[src/rtl/updown_counter_pkg.sv]
// ============================================================================
// Module      : updown_counter_pkg
// Description : Shared types and next-count arithmetic for updown_counter_param.
// Revision    : 1.0 - initial release
// ============================================================================
`default_nettype none

package updown_counter_pkg;

  typedef enum logic {
    DIR_DOWN = 1'b0,
    DIR_UP   = 1'b1
  } dir_e;

  localparam logic MODE_WRAP = 1'b0;
  localparam logic MODE_SAT  = 1'b1;

  // Wide enough for a 32-bit count plus carry, and for MODULUS = 2**32.
  localparam int CNT_WIDE_W = 33;
  typedef logic [CNT_WIDE_W-1:0] cnt_wide_t;

  typedef struct packed {
    cnt_wide_t value;
    logic      boundary;
  } next_t;

  // Caller guarantees count < modulus and step < modulus.
  function automatic next_t next_count(
    input cnt_wide_t count,
    input cnt_wide_t step,
    input dir_e      dir,
    input cnt_wide_t modulus,
    input logic      sat
  );
    next_t     r;
    cnt_wide_t max_v;
    cnt_wide_t sum;
    max_v      = modulus - cnt_wide_t'(1);
    sum        = count + step;
    r.value    = count;
    r.boundary = 1'b0;
    if (dir == DIR_UP) begin
      if (sum > max_v) begin
        r.boundary = 1'b1;
        r.value    = sat ? max_v : (sum - modulus);
      end else begin
        r.value = sum;
      end
    end else if (step > count) begin
      r.boundary = 1'b1;
      r.value    = sat ? '0 : (count + modulus - step);
    end else begin
      r.value = count - step;
    end
    return r;
  endfunction

endpackage

`default_nettype wire

[src/rtl/updown_counter_param.sv]
// ============================================================================
// Module      : updown_counter_param
// Description : Parametrised up/down counter with wrap/saturate, load and
//               boundary-event pulse plus sticky overflow/underflow flags.
// Revision    : 1.0 - initial release
// ============================================================================
`default_nettype none

module updown_counter_param
  import updown_counter_pkg::*;
#(
  parameter int        WIDTH    = 8,
  parameter logic [32:0] MODULUS = 33'd1 << WIDTH,
  parameter int        STEP_W   = 4,
  parameter bit        SATURATE = 1'b0,
  parameter logic [32:0] INIT   = 33'd0
) (
  input  logic              clk,
  input  logic              rst,
  input  logic              en,
  input  logic              up_down,
  input  logic [STEP_W-1:0] step,
  input  logic              load,
  input  logic [WIDTH-1:0]  load_val,
  input  logic              clr_flags,
  output logic [WIDTH-1:0]  count,
  output logic              bound_pulse,
  output logic              ovf,
  output logic              unf,
  output logic              step_err,
  output logic              zero
);

  localparam cnt_wide_t        c_max    = MODULUS - cnt_wide_t'(1);
  localparam logic [WIDTH-1:0] c_max_n  = c_max[WIDTH-1:0];
  localparam logic [WIDTH-1:0] c_init_n = INIT[WIDTH-1:0];
  localparam logic             c_mode   = SATURATE ? MODE_SAT : MODE_WRAP;

  logic [WIDTH-1:0] count_q, count_d;
  logic             bound_q, bound_d;
  logic             ovf_q, ovf_d;
  logic             unf_q, unf_d;
  logic             step_err_q, step_err_d;

  cnt_wide_t step_wide;
  next_t     nc;
  logic      unused_nc_hi;

  assign step_wide    = cnt_wide_t'(step);
  assign unused_nc_hi = ^nc.value[CNT_WIDE_W-1:WIDTH];

  always_comb begin
    nc         = next_count(cnt_wide_t'(count_q), step_wide, dir_e'(up_down), MODULUS, c_mode);
    count_d    = count_q;
    bound_d    = 1'b0;
    step_err_d = 1'b0;
    ovf_d      = ovf_q;
    unf_d      = unf_q;

    if (clr_flags) begin
      ovf_d = 1'b0;
      unf_d = 1'b0;
    end

    if (load) begin
      count_d = (cnt_wide_t'(load_val) > c_max) ? c_max_n : load_val;
    end else if (en) begin
      // An oversized step is rejected outright rather than reduced modulo.
      if (step_wide >= MODULUS) begin
        step_err_d = 1'b1;
      end else begin
        count_d = nc.value[WIDTH-1:0];
        bound_d = nc.boundary;
        if (nc.boundary) begin
          if (up_down) ovf_d = 1'b1;
          else         unf_d = 1'b1;
        end
      end
    end
  end

  always_ff @(posedge clk) begin
    if (rst) begin
      count_q    <= c_init_n;
      bound_q    <= 1'b0;
      ovf_q      <= 1'b0;
      unf_q      <= 1'b0;
      step_err_q <= 1'b0;
    end else begin
      count_q    <= count_d;
      bound_q    <= bound_d;
      ovf_q      <= ovf_d;
      unf_q      <= unf_d;
      step_err_q <= step_err_d;
    end
  end

  assign count       = count_q;
  assign bound_pulse = bound_q;
  assign ovf         = ovf_q;
  assign unf         = unf_q;
  assign step_err    = step_err_q;
  assign zero        = (count_q == '0);

endmodule

`default_nettype wire

[config.mk]
export PLATFORM = ihp-sg13g2
export DESIGN_NAME = updown_counter_param
export DESIGN_NICKNAME = d
export VERILOG_FILES = /design/src/rtl/updown_counter_pkg.sv /design/src/rtl/updown_counter_param.sv
export SDC_FILE = /design/constraint.sdc
export NUM_CORES = 1
export LEC_CHECK = 0
export ABC_CLOCK_PERIOD_IN_PS = 1400
export BUFFER_PORTS_ARGS = -buffer_cell sg13g2_buf_2
export CAP_MARGIN = 15
export CORE_AREA = 18 18 81 84
export CTS_CLUSTER_DIAMETER = 30
export DETAILED_ROUTE_END_ITERATION = 6
export DIE_AREA = 0 0 99 102
export GPL_TIMING_DRIVEN = 0
export HOLD_SLACK_MARGIN = 0.1
export PLACE_DENSITY = 0.81
export SLEW_MARGIN = 30
export SYNTH_ARGS = -nofsm -noshare
export SYNTH_HDL_FRONTEND = slang
export SYNTH_SLANG_ARGS = --single-unit
[constraint.sdc]
create_clock -name clk -period 1.4 [get_ports clk]
set_clock_uncertainty 0.2 [all_clocks]
set_input_delay 0.07 -clock clk [delete_from_list [all_inputs] [get_ports clk]]
set_output_delay 0.07 -clock clk [all_outputs]
set_load 0.05 [all_outputs]
==> run_results.csv, run 1 <==
group,metric,value,unit
run_status,run_status,"finished with violations",
run_status,violations,"negative setup slack",
place,portBuffers,29,
die,io_pins,31,
clock_network,numCtsBuffers,3,
drt,routed-wl-metal4,312,µm
power,p_per_area,335.0,nW/µm²
die,num_rows,17,
power,p_total,0.8819,mW
timing,setup_viol,8,
worst_hold_path,hp-class,"input port to flop",
clock_network,cts_tree,"built",
finish,final_util,65.66,%
logic_synthesis,synth.area.top_cells,"dfrbpq_1 (30%), o21ai_1 (7.2%), a21oi_1 (6.1%), nor2_1 (5.3%), and2_1 (4.1%)",
timing,finalMaxSlewViolations,0,
finish,diodes,0,
timing,postLayoutSetupSlackWorst,-0.1181,ns
clock_network,clockBufferDepth,2,
grt,grt_pass1_vias,1147,
critical_path,r2r_slack,-0.12,ns
logic_synthesis,synth_seq_cells,11,
clock_network,clock_latency,0.17,ns
timing,rsz0062_at_grt,"yes",
clock_network,clkTransAtPathRegs,0.08,ns
logic_synthesis,syn_area,1776,µm²
clock_network,cts_sinks,11,
grt,grt_first_pass_wirelength,7099,µm
die,core_area,4010,µm²
drt,wl_per_cell,21.58,µm
timing,max_slew.worst_pin.slew,0.2351,ns
drt,wl,4488,µm
critical_path,worstPathRequired,1.26,ns
drt,routed-wl-metal3,1717,µm
logic_synthesis,synth.largest_area_cell,"dfrbpq_1",
logic_synthesis,synth_area_per_cell,13.36,µm²
critical_path,arrival,1.38,ns
die,start_util,44.30,%
timing,max_clock_freq,658.7,MHz
drt,vias,1210,
die,die_y,102,µm
logic_synthesis,synth_cell_types,32,
critical_path,cp_cell_sequence,"buf_1 > a22oi_1 > o21ai_1 > a221oi_1 > or3_1 > mux2_1 > xor2_1 > a21oi_1",
critical_path,critical_path.max_stage_delay,0.23,ns
critical_path,worst_setup_path_start_kind,"flop",
finish,nets,227,
drt,drtPass1Iterations,4,
worst_hold_path,min-delay-start,"step[0]",
power,p_leak,108.1,nW
finish,fillers,194,
logic_synthesis,synthCells,133,
grt,grtUsageTotal,6.341,%
critical_path,crit_fanout,3,
drt,vias_per_cell,5.817,
grt,antenna_found_initial,0,
drt,drt-initial-drc-count,113,
clock_network,cts-root-buf,"buf_2",
timing,relSlewSlack,90.63,%
logic_synthesis,synthFlopType,"dfrbpq_1",
grt,grt_max_degree,9,
timing,whs,0.05297,ns
die,nWellTaps,0,
timing,post-route-min-period,1.518,ns
timing,drv_fanout,0,
critical_path,cp-startpoint,"count[1]",
place,gp_congestion,0.4890,
timing,final.period_utilization,108.4,%
logic_synthesis,ys_warn_count,1,
critical_path,worstSetupEndpoint,"count[6]",
critical_path,crit-reg2reg-launch,"count[1]",
drt,metal2_length,2458,µm
logic_synthesis,synth_top_area_share,30.34,%
finish,area_growth_syn_to_layout,48.21,%
timing,finalHoldViolations,0,
drt,final_antenna_net_count,0,
flow_run,max_cap_violations,0,
worst_hold_path,hold_depth,6,
critical_path,r2r_end,"count[6]",
place,dp_hpwl,3129,µm
drt,drcViolationCount,0,
critical_path,critical_path_class,"flop to flop",
grt,grt_overflow,0,
die,die_w,99,µm
clock_network,h-tree-depth,1,
critical_path,r2r_cells,8,
die,die-area,10100,µm²
finish,drive_gt1_share,27.88,%
critical_path,cp-end-kind,"flop",
critical_path,crit_slowest_cell,"a221oi_1",
power,vdd_drop_max,0.002728,V
logic_synthesis,ys_seq_area_share,30.34,%
-- critical path, delay by kind of cell (launching register included) --
family / cells / cell delay (ns)
AO/OA/AOI/OAI: 4 / 0.55
XOR/XNOR: 1 / 0.11
buffers and inverters: 1 / 0.08
flip-flops: 1 / 0.21
multiplexers: 1 / 0.11
AND/OR/NAND/NOR: 1 / 0.16
-- flip-flops by register name (all words and copies together) (netlist names) --
register,count
count,8
bound_pulse,1
ovf,1
unf,1
-- routing by layer --
metal	GRT usage, %	share of wire, %
Metal3	8.250	38
Metal5	0	0
Metal4	0.2821	7.0
Metal2	17.87	55
-- worst min path at each step --
| stage | to |
|---|---|
| floorplan | count[3] |
| global placement | count[5] |
| detailed placement | count[3] |
| CTS | count[2] |
| global route | count[0] |
| finish | count[0] |
-- cell type report --
class,count,area [µm²],share of cell area [%]
clock inverters,1,5.443,0.2068
flip-flops and latches,11,544.3,20.68
multi-input cells,106,1147,43.56
plain buffers,5,56.25,2.136
clock buffers,3,27.22,1.034
inverters,8,45.36,1.723
tie cells,12,87.09,3.308
repair buffers,62,720.3,27.36
-- cell usage after synthesis (3+ instances only) --
cell type / n
a221oi_1: 3
o21ai_1: 14
xor2_1: 4
and2_1: 8
nand2_1: 10
a22oi_1: 4
nor4_2: 3
nor3_1: 5
a21oi_1: 12
nand2b_1: 3
dfrbpq_1: 11
nor2_1: 13
xnor2_1: 5
inv_1: 7
or3_1: 4
-- kinds of logic (layout without fill, tap and decap cells) --
family | count (synthesis) | count (layout) | share of synthesized area, %
and+or+nand+nor | 62 | 62 | 34.22
AOI/OAI and AO/OA | 33 | 33 | 18.17
buffers and inverters | 14 | 79 | 7.049
DFF | 11 | 11 | 30.34
xor gates and xnor gates | 9 | 9 | 7.355
other | 2 | 12 | 0.8172
muxes | 2 | 2 | 2.043
-- power by group --
| part | switching [mW] | internal, mW |
|---|---|---|
| Combinational | 0.160 | 0.143 |
| Sequential | 0.0154 | 0.445 |
| Clock | 0.0727 | 0.0452 |
-- per-stage QoR --
| stage | setup slack, ns | std cells | setup TNS (ns) | instance area (µm²) |
|---|---|---|---|---|
| 6_report | -0.1181 | 208 | -0.6315 | 2633 |
| 4_1_cts | -0.09401 | 205 | -0.3415 | 2553 |
| 3_3_place_gp | 0.008554 | 172 | 0 | 2117 |
| 3_5_place_dp | -0.2059 | 177 | -1.254 | 2154 |
| 5_1_grt | -0.2500 | 208 | -1.584 | 2633 |
| 2_1_floorplan | -0.02686 | 143 | -0.02686 | 1854 |
-- cells in the final DEF, fill, tap and decap left out, types with 2 or more instances in the layout --
master,count
nor2b_1,2
a21oi_1,11
nor2_1,10
nor3_2,3
or3_1,4
and3_1,2
dlygate4sd3_1,14
buf_8,4
and2_1,8
xor2_1,4
o21ai_1,14
dfrbpq_1,8
nand2_1,10
xnor2_1,5
nor2b_2,2
or2_1,2
nand3_1,2
nor2_2,3
nor4_2,4
nor3_1,2
a221oi_1,3
nand2b_1,3
buf_1,15
a22oi_1,4
buf_2,36
inv_1,8
dfrbpq_2,3
mux2_1,2
tiehi,11
-- what timing repair did --
action                     4_1_cts  5_1_grt
gates resized for setup          9       12
setup buffers                   10        4
hold buffers                    14        1
hold endpoints to repair        11        1
setup endpoints to repair       10       12
pin swaps                       13       15
Power figures use the tool's default switching activity.
==> run 2, diff against run 1 <==
--- a/config.mk
+++ b/config.mk
@@ -9,6 +9,7 @@
 export BUFFER_PORTS_ARGS = -buffer_cell sg13g2_buf_2
 export CAP_MARGIN = 15
 export CORE_AREA = 18 18 81 84
+export CTS_BUF_LIST = sg13g2_buf_16
 export CTS_CLUSTER_DIAMETER = 30
 export DETAILED_ROUTE_END_ITERATION = 6
 export DIE_AREA = 0 0 99 102
==> run 2 against run 1 <==
Net effect:
- the flow still finishes with violations (negative setup slack)
- combinational power down 3%
- core utilization up 0.81 points
- first-iteration DRC count up 11%
- final cell count down 2.4%
- critical path depth up 1
- count of clock-buffer cells in the layout unchanged
- sequential power up 0.9%
- non-clock buffer count down 5
- wire length up 0.91%
- register-to-register slack about the same
- power up 34%
- critical path type unchanged
- largest cell class unchanged
- largest power group unchanged
- highest routed layer unchanged
==> run_results.csv, run 2 (synthesis results as in run 1) <==
group,metric,value,unit
finish,final_common_cell,"buf_2",
place,dp_slack,-0.2059,ns
die,io_pins,31,
grt,grt_first_pass_wirelength,7243,µm
finish,fillers,178,
die,nWellTaps,0,
die,die_y,102,µm
worst_hold_path,hp-class,"flop to flop",
timing,final.period_utilization,107.6,%
die,num_rows,17,
timing,finalMaxSlewViolations,0,
finish,final_cell_mix,"buf_2 (33), o21ai_1 (14), dlygate4sd3_1 (14), buf_1 (12)",
timing,finalHoldViolations,0,
place,portBuffers,29,
die,die_w,99,µm
drt,vias_per_cell,6.010,
flow_run,max_cap_violations,0,
run_status,violations,"negative setup slack",
grt,grt_max_degree,9,
clock_network,h-tree-depth,1,
critical_path,crit_fanout,7,
place,gp_congestion,0.4890,
clock_network,numCtsBuffers,3,
timing,post-route-min-period,1.506,ns
clock_network,cts_tree,"built",
critical_path,r2r_end,"count[3]",
timing,setup_viol,6,
die,die-area,10100,µm²
critical_path,r2r_slack,-0.11,ns
die,core_area,4010,µm²
timing,postLayoutSetupSlackWorst,-0.1061,ns
worst_hold_path,hold_depth,2,
place,dp_hpwl,3129,µm
drt,wl,4529,µm
finish,diodes,0,
drt,drcViolationCount,0,
power,p_total,1.178,mW
clock_network,clkTransAtPathRegs,0.02,ns
grt,grt_overflow,0,
critical_path,path_delay_family,"compound AO/OA/AOI/OAI gates",
critical_path,crit-reg2reg-launch,"count[1]",
grt,antenna_found_initial,0,
grt,grtUsageTotal,6.435,%
critical_path,cp_common_cell,"o21ai_1",
drt,vias,1220,
grt,grt_pass1_vias,1140,
timing,max_slew.worst_pin.slew,0.2256,ns
place,placed_cell_area,2154,µm²
timing,relSlewSlack,91.00,%
clock_network,cts_sinks,11,
critical_path,critical_path.max_stage_delay,0.21,ns
power,p_leak,110.3,nW
drt,drtPass1Iterations,4,
worst_hold_path,whs_endpoint,"ovf",
timing,rsz0062_at_grt,"yes",
finish,nets,222,
timing,max_clock_freq,664.0,MHz
timing,whs,0.1011,ns
critical_path,arrival,1.30,ns
finish,largest_reg_flops,8,
critical_path,crit_slowest_cell,"a221oi_1",
critical_path,critical_path_class,"flop to flop",
power,p_per_area,441.8,nW/µm²
finish,area_growth_syn_to_layout,50.05,%
clock_network,cts-root-buf,"buf_16",
critical_path,worstPathRequired,1.20,ns
critical_path,worst_setup_path_start_kind,"flop",
critical_path,r2r_cells,9,
run_status,run_status,"finished with violations",
timing,drv_fanout,0,
drt,drt-initial-drc-count,125,
finish,fin_area,2665,µm²
finish,drive_gt1_share,27.09,%
power,vdd_drop_max,0.003134,V
drt,final_antenna_net_count,0,
die,start_util,44.30,%
drt,wl_per_cell,22.31,µm
critical_path,cp_cell_sequence,"buf_8 > buf_16 > or2_1 > a221oi_1 > o21ai_1 > o21ai_1 > mux2_1 > nand3_1 > a21oi_1",
clock_network,clockBufferDepth,2,
worst_hold_path,min-delay-start,"ovf",
critical_path,path_buf_inv,2,
clock_network,clock_latency,0.12,ns
timing,tns,-0.3798,ns
critical_path,cp-end-kind,"flop",
run 2: changes by cell type in the layout (fill, tap and decap cells not counted):
cell and delta:
buf_2 -3, buf_16 +3, buf_8 -2, buf_1 -3, nor3_1 +1, nor3_2 -1
run 2: report_power, final:
group	internal (mW)	switching, mW	total (mW)
logic	0.133	0.159	0.293
registers	0.451	0.0143	0.465
clock network	0.314	0.105	0.419
run 2: metrics by stage:
step	util [%]	cells
after floorplan	-	143
after global placement	52.81	172
after detailed placement	53.71	177
after CTS	65.79	202
after global routing	66.47	203
final	66.47	203
run 2: worst max-delay path by stage:
| stage | from | to | cells past startpoint |
|---|---|---|---|
| 4_1_cts | count[1] | count[4] | 9 |
| 3_3_place_gp | count[1] | count[6] | 8 |
| 2_1_floorplan | count[0] | count[6] | 8 |
| 3_5_place_dp | count[1] | count[7] | 9 |
| 5_1_grt | count[1] | count[4] | 9 |
| 6_report | count[1] | count[3] | 9 |
run 2: cell type report:
cell class	count	area, µm²	share of cell area [%]
clock buffer	3	136.1	5.106
sequential	11	544.3	20.42
clock inverter	1	5.443	0.2042
timing repair buffer	56	627.8	23.55
tie	12	87.09	3.268
multi-input combinational	106	1139	42.75
buffer	6	79.83	2.995
inverter	8	45.36	1.702
run 2: timing repair:
action                     in CTS  in global routing
hold endpoints to repair       11                  0
setup endpoints to repair       9                 10
hold buffers                   14                  0
pin swaps                      14                  9
setup buffers                   7                  1
cloned                          0                  0
gates resized for setup         9                  4
run 2: worst reg2reg max path: cells and delay by family (launching register included):
family,cells,stage delay (ns)
AOI/OAI and AO/OA,4,0.53
and+or+nand+nor,2,0.19
DFF,1,0.18
buffers and inverters,2,0.15
muxes,1,0.14
run 2: layer usage:
metal   vias up  global-route usage [%]  wire [µm]
Metal5        -                       0          0
Metal4        0                       0        496
Metal3       84                   8.064       1634
Metal2      535                   18.81       2397
Metal1      601                       -          -
==> run 3, diff against run 2 <==
--- a/config.mk
+++ b/config.mk
@@ -16,6 +16,7 @@
 export GPL_TIMING_DRIVEN = 0
 export HOLD_SLACK_MARGIN = 0.1
 export PLACE_DENSITY = 0.81
+export SKIP_LAST_GASP = 1
 export SLEW_MARGIN = 30
 export SYNTH_ARGS = -nofsm -noshare
 export SYNTH_HDL_FRONTEND = slang
==> run 3 against run 2 <==
Net effect:
- the flow still finishes with violations (negative setup slack)
- worst setup slack lost 0.024 ns
- sequential power is essentially flat
- power grew 0.12%
- global-route usage is the same
- critical path depth is the same
- via count is essentially flat
- hold slack gained 0.0015 ns
- flip-flop and latch count is the same
- clock power is essentially flat
==> run_results.csv, run 3 (synthesis results as in run 1) <==
group,metric,value,unit
drt,routed-wl-metal3,1673,µm
timing,drv_fanout,0,
drt,routed-wl-metal4,431,µm
finish,fin_area,2673,µm²
timing,max_clock_freq,653.7,MHz
critical_path,critical_path_class,"flop to flop",
power,p_per_area,441.2,nW/µm²
die,io_pins,31,
critical_path,worstPathRequired,1.20,ns
power,vdd_drop_max,0.002828,V
finish,fin_cells,204,
grt,grt_overflow,0,
critical_path,r2r_cells,9,
finish,diodes,0,
run_status,run_status,"finished with violations",
clock_network,cts_tree,"built",
worst_hold_path,min-delay-start,"ovf",
clock_network,clkTransAtPathRegs,0.02,ns
critical_path,r2r_slack,-0.13,ns
run_status,violations,"negative setup slack",
die,die-area,10100,µm²
drt,metal2_length,2504,µm
place,gp_congestion,0.4890,
critical_path,crit_fanout,7,
drt,wl,4632,µm
clock_network,cts-root-buf,"buf_16",
place,dp_hpwl,3129,µm
grt,antenna_found_initial,0,
die,core_area,4010,µm²
flow_run,max_cap_violations,0,
timing,max_slew.worst_pin.slew,0.2474,ns
power,p_total,1.179,mW
timing,postLayoutSetupSlackWorst,-0.1297,ns
drt,vias_per_cell,5.985,
drt,drtPass1Iterations,4,
die,die_y,102,µm
drt,wl_per_cell,22.71,µm
timing,finalHoldViolations,0,
finish,final_cell_mix,"buf_2 (33), o21ai_1 (14), dlygate4sd3_1 (14), buf_1 (13)",
worst_hold_path,whs_endpoint,"ovf",
clock_network,numCtsBuffers,3,
drt,drt-initial-drc-count,124,
grt,grt_first_pass_wirelength,7243,µm
critical_path,cp-end-kind,"flop",
place,dp_cells,177,
die,num_rows,17,
timing,rsz0062_at_grt,"yes",
clock_network,clock_latency,0.12,ns
clock_network,h-tree-depth,1,
critical_path,r2r_end,"count[3]",
grt,grt_max_degree,9,
die,die_w,99,µm
finish,area_growth_syn_to_layout,50.46,%
clock_network,clockBufferDepth,2,
place,portBuffers,29,
timing,final.period_utilization,109.3,%
place,dp_slack,-0.2059,ns
worst_hold_path,hp-class,"flop to flop",
finish,largest_reg_flops,8,
drt,drcViolationCount,0,
timing,finalMaxSlewViolations,0,
clock_network,cts_sinks,11,
critical_path,worst_setup_path_start_kind,"flop",
power,p_leak,109.6,nW
finish,nets,223,
finish,drive_gt1_share,26.96,%
drt,vias,1221,
finish,final_common_cell,"buf_2",
critical_path,arrival,1.33,ns
die,nWellTaps,0,
place,placed_cell_area,2154,µm²
drt,final_antenna_net_count,0,
critical_path,crit-reg2reg-launch,"count[1]",
die,start_util,44.30,%
grt,grtUsageTotal,6.435,%
timing,whs,0.1027,ns
timing,relSlewSlack,90.13,%
grt,grt_pass1_vias,1140,
timing,post-route-min-period,1.530,ns
timing,setup_viol,7,
worst_hold_path,hold_depth,2,
[run 3: cell types whose count changed in the layout (fill, tap and decap cells not counted), sizes merged]
cell	change
buf	+1
[run 3: timing repair]
item | CTS | global route
setup buffers | 7 | 2
pin swaps | 13 | 11
endpoints found under the hold margin | 11 | 0
endpoints found under the setup margin | 9 | 10
hold buffers | 14 | 0
resized for setup | 9 | 4
[run 3: cell type report]
type,count,area [µm²]
repair buffers,57,635.0
flip-flops and latches,11,544.3
fillers,179,1337
tie cells,12,87.09
clock buffers,3,136.1
multi-input cells,106,1139
plain buffers,6,79.83
inverters,8,45.36
clock inverters,1,5.443
[run 3: worst max-delay path by stage]
stage | from | end | slack [ns] | cells past startpoint
after global routing | count[1] | count[4] | -0.21 | 9
after detailed placement | count[1] | count[7] | -0.21 | 9
after global placement | count[1] | count[6] | 0.009 | 8
final | count[1] | count[3] | -0.13 | 9
after floorplan | count[0] | count[6] | -0.03 | 8
after CTS | count[1] | count[4] | -0.07 | 9
[run 3: metal layers]
metal   part of all wire [%]  vias up  track usage [%]
Metal5                  0.50        -                0
Metal4                   9.3        2                0
Metal3                    36       76            8.064
Metal2                    54      542            18.81
Metal1                     -      601                -
[run 3: per-stage QoR]
| step | setup TNS (ns) | util [%] |
|---|---|---|
| after floorplan | -0.02686 | - |
| after global placement | 0 | 52.81 |
| after detailed placement | -1.254 | 53.71 |
| after CTS | -0.2579 | 65.79 |
| after global routing | -1.256 | 66.65 |
| final | -0.5722 | 66.65 |
[run 3: worst max-delay path, stage by stage, from the launching register on]
cell and delay [ns]:
dfrbpq_2 0.18, buf_8 0.08, buf_16 0.07, or2_1 0.10, a221oi_1 0.21, o21ai_1 0.15, o21ai_1 0.10, mux2_1 0.14
nand3_1 0.09, a21oi_1 0.09
[run 3: report_power, final]
part           switching [mW]  internal [mW]
combinational           0.161          0.135
sequential             0.0143          0.451
clock                   0.104          0.314
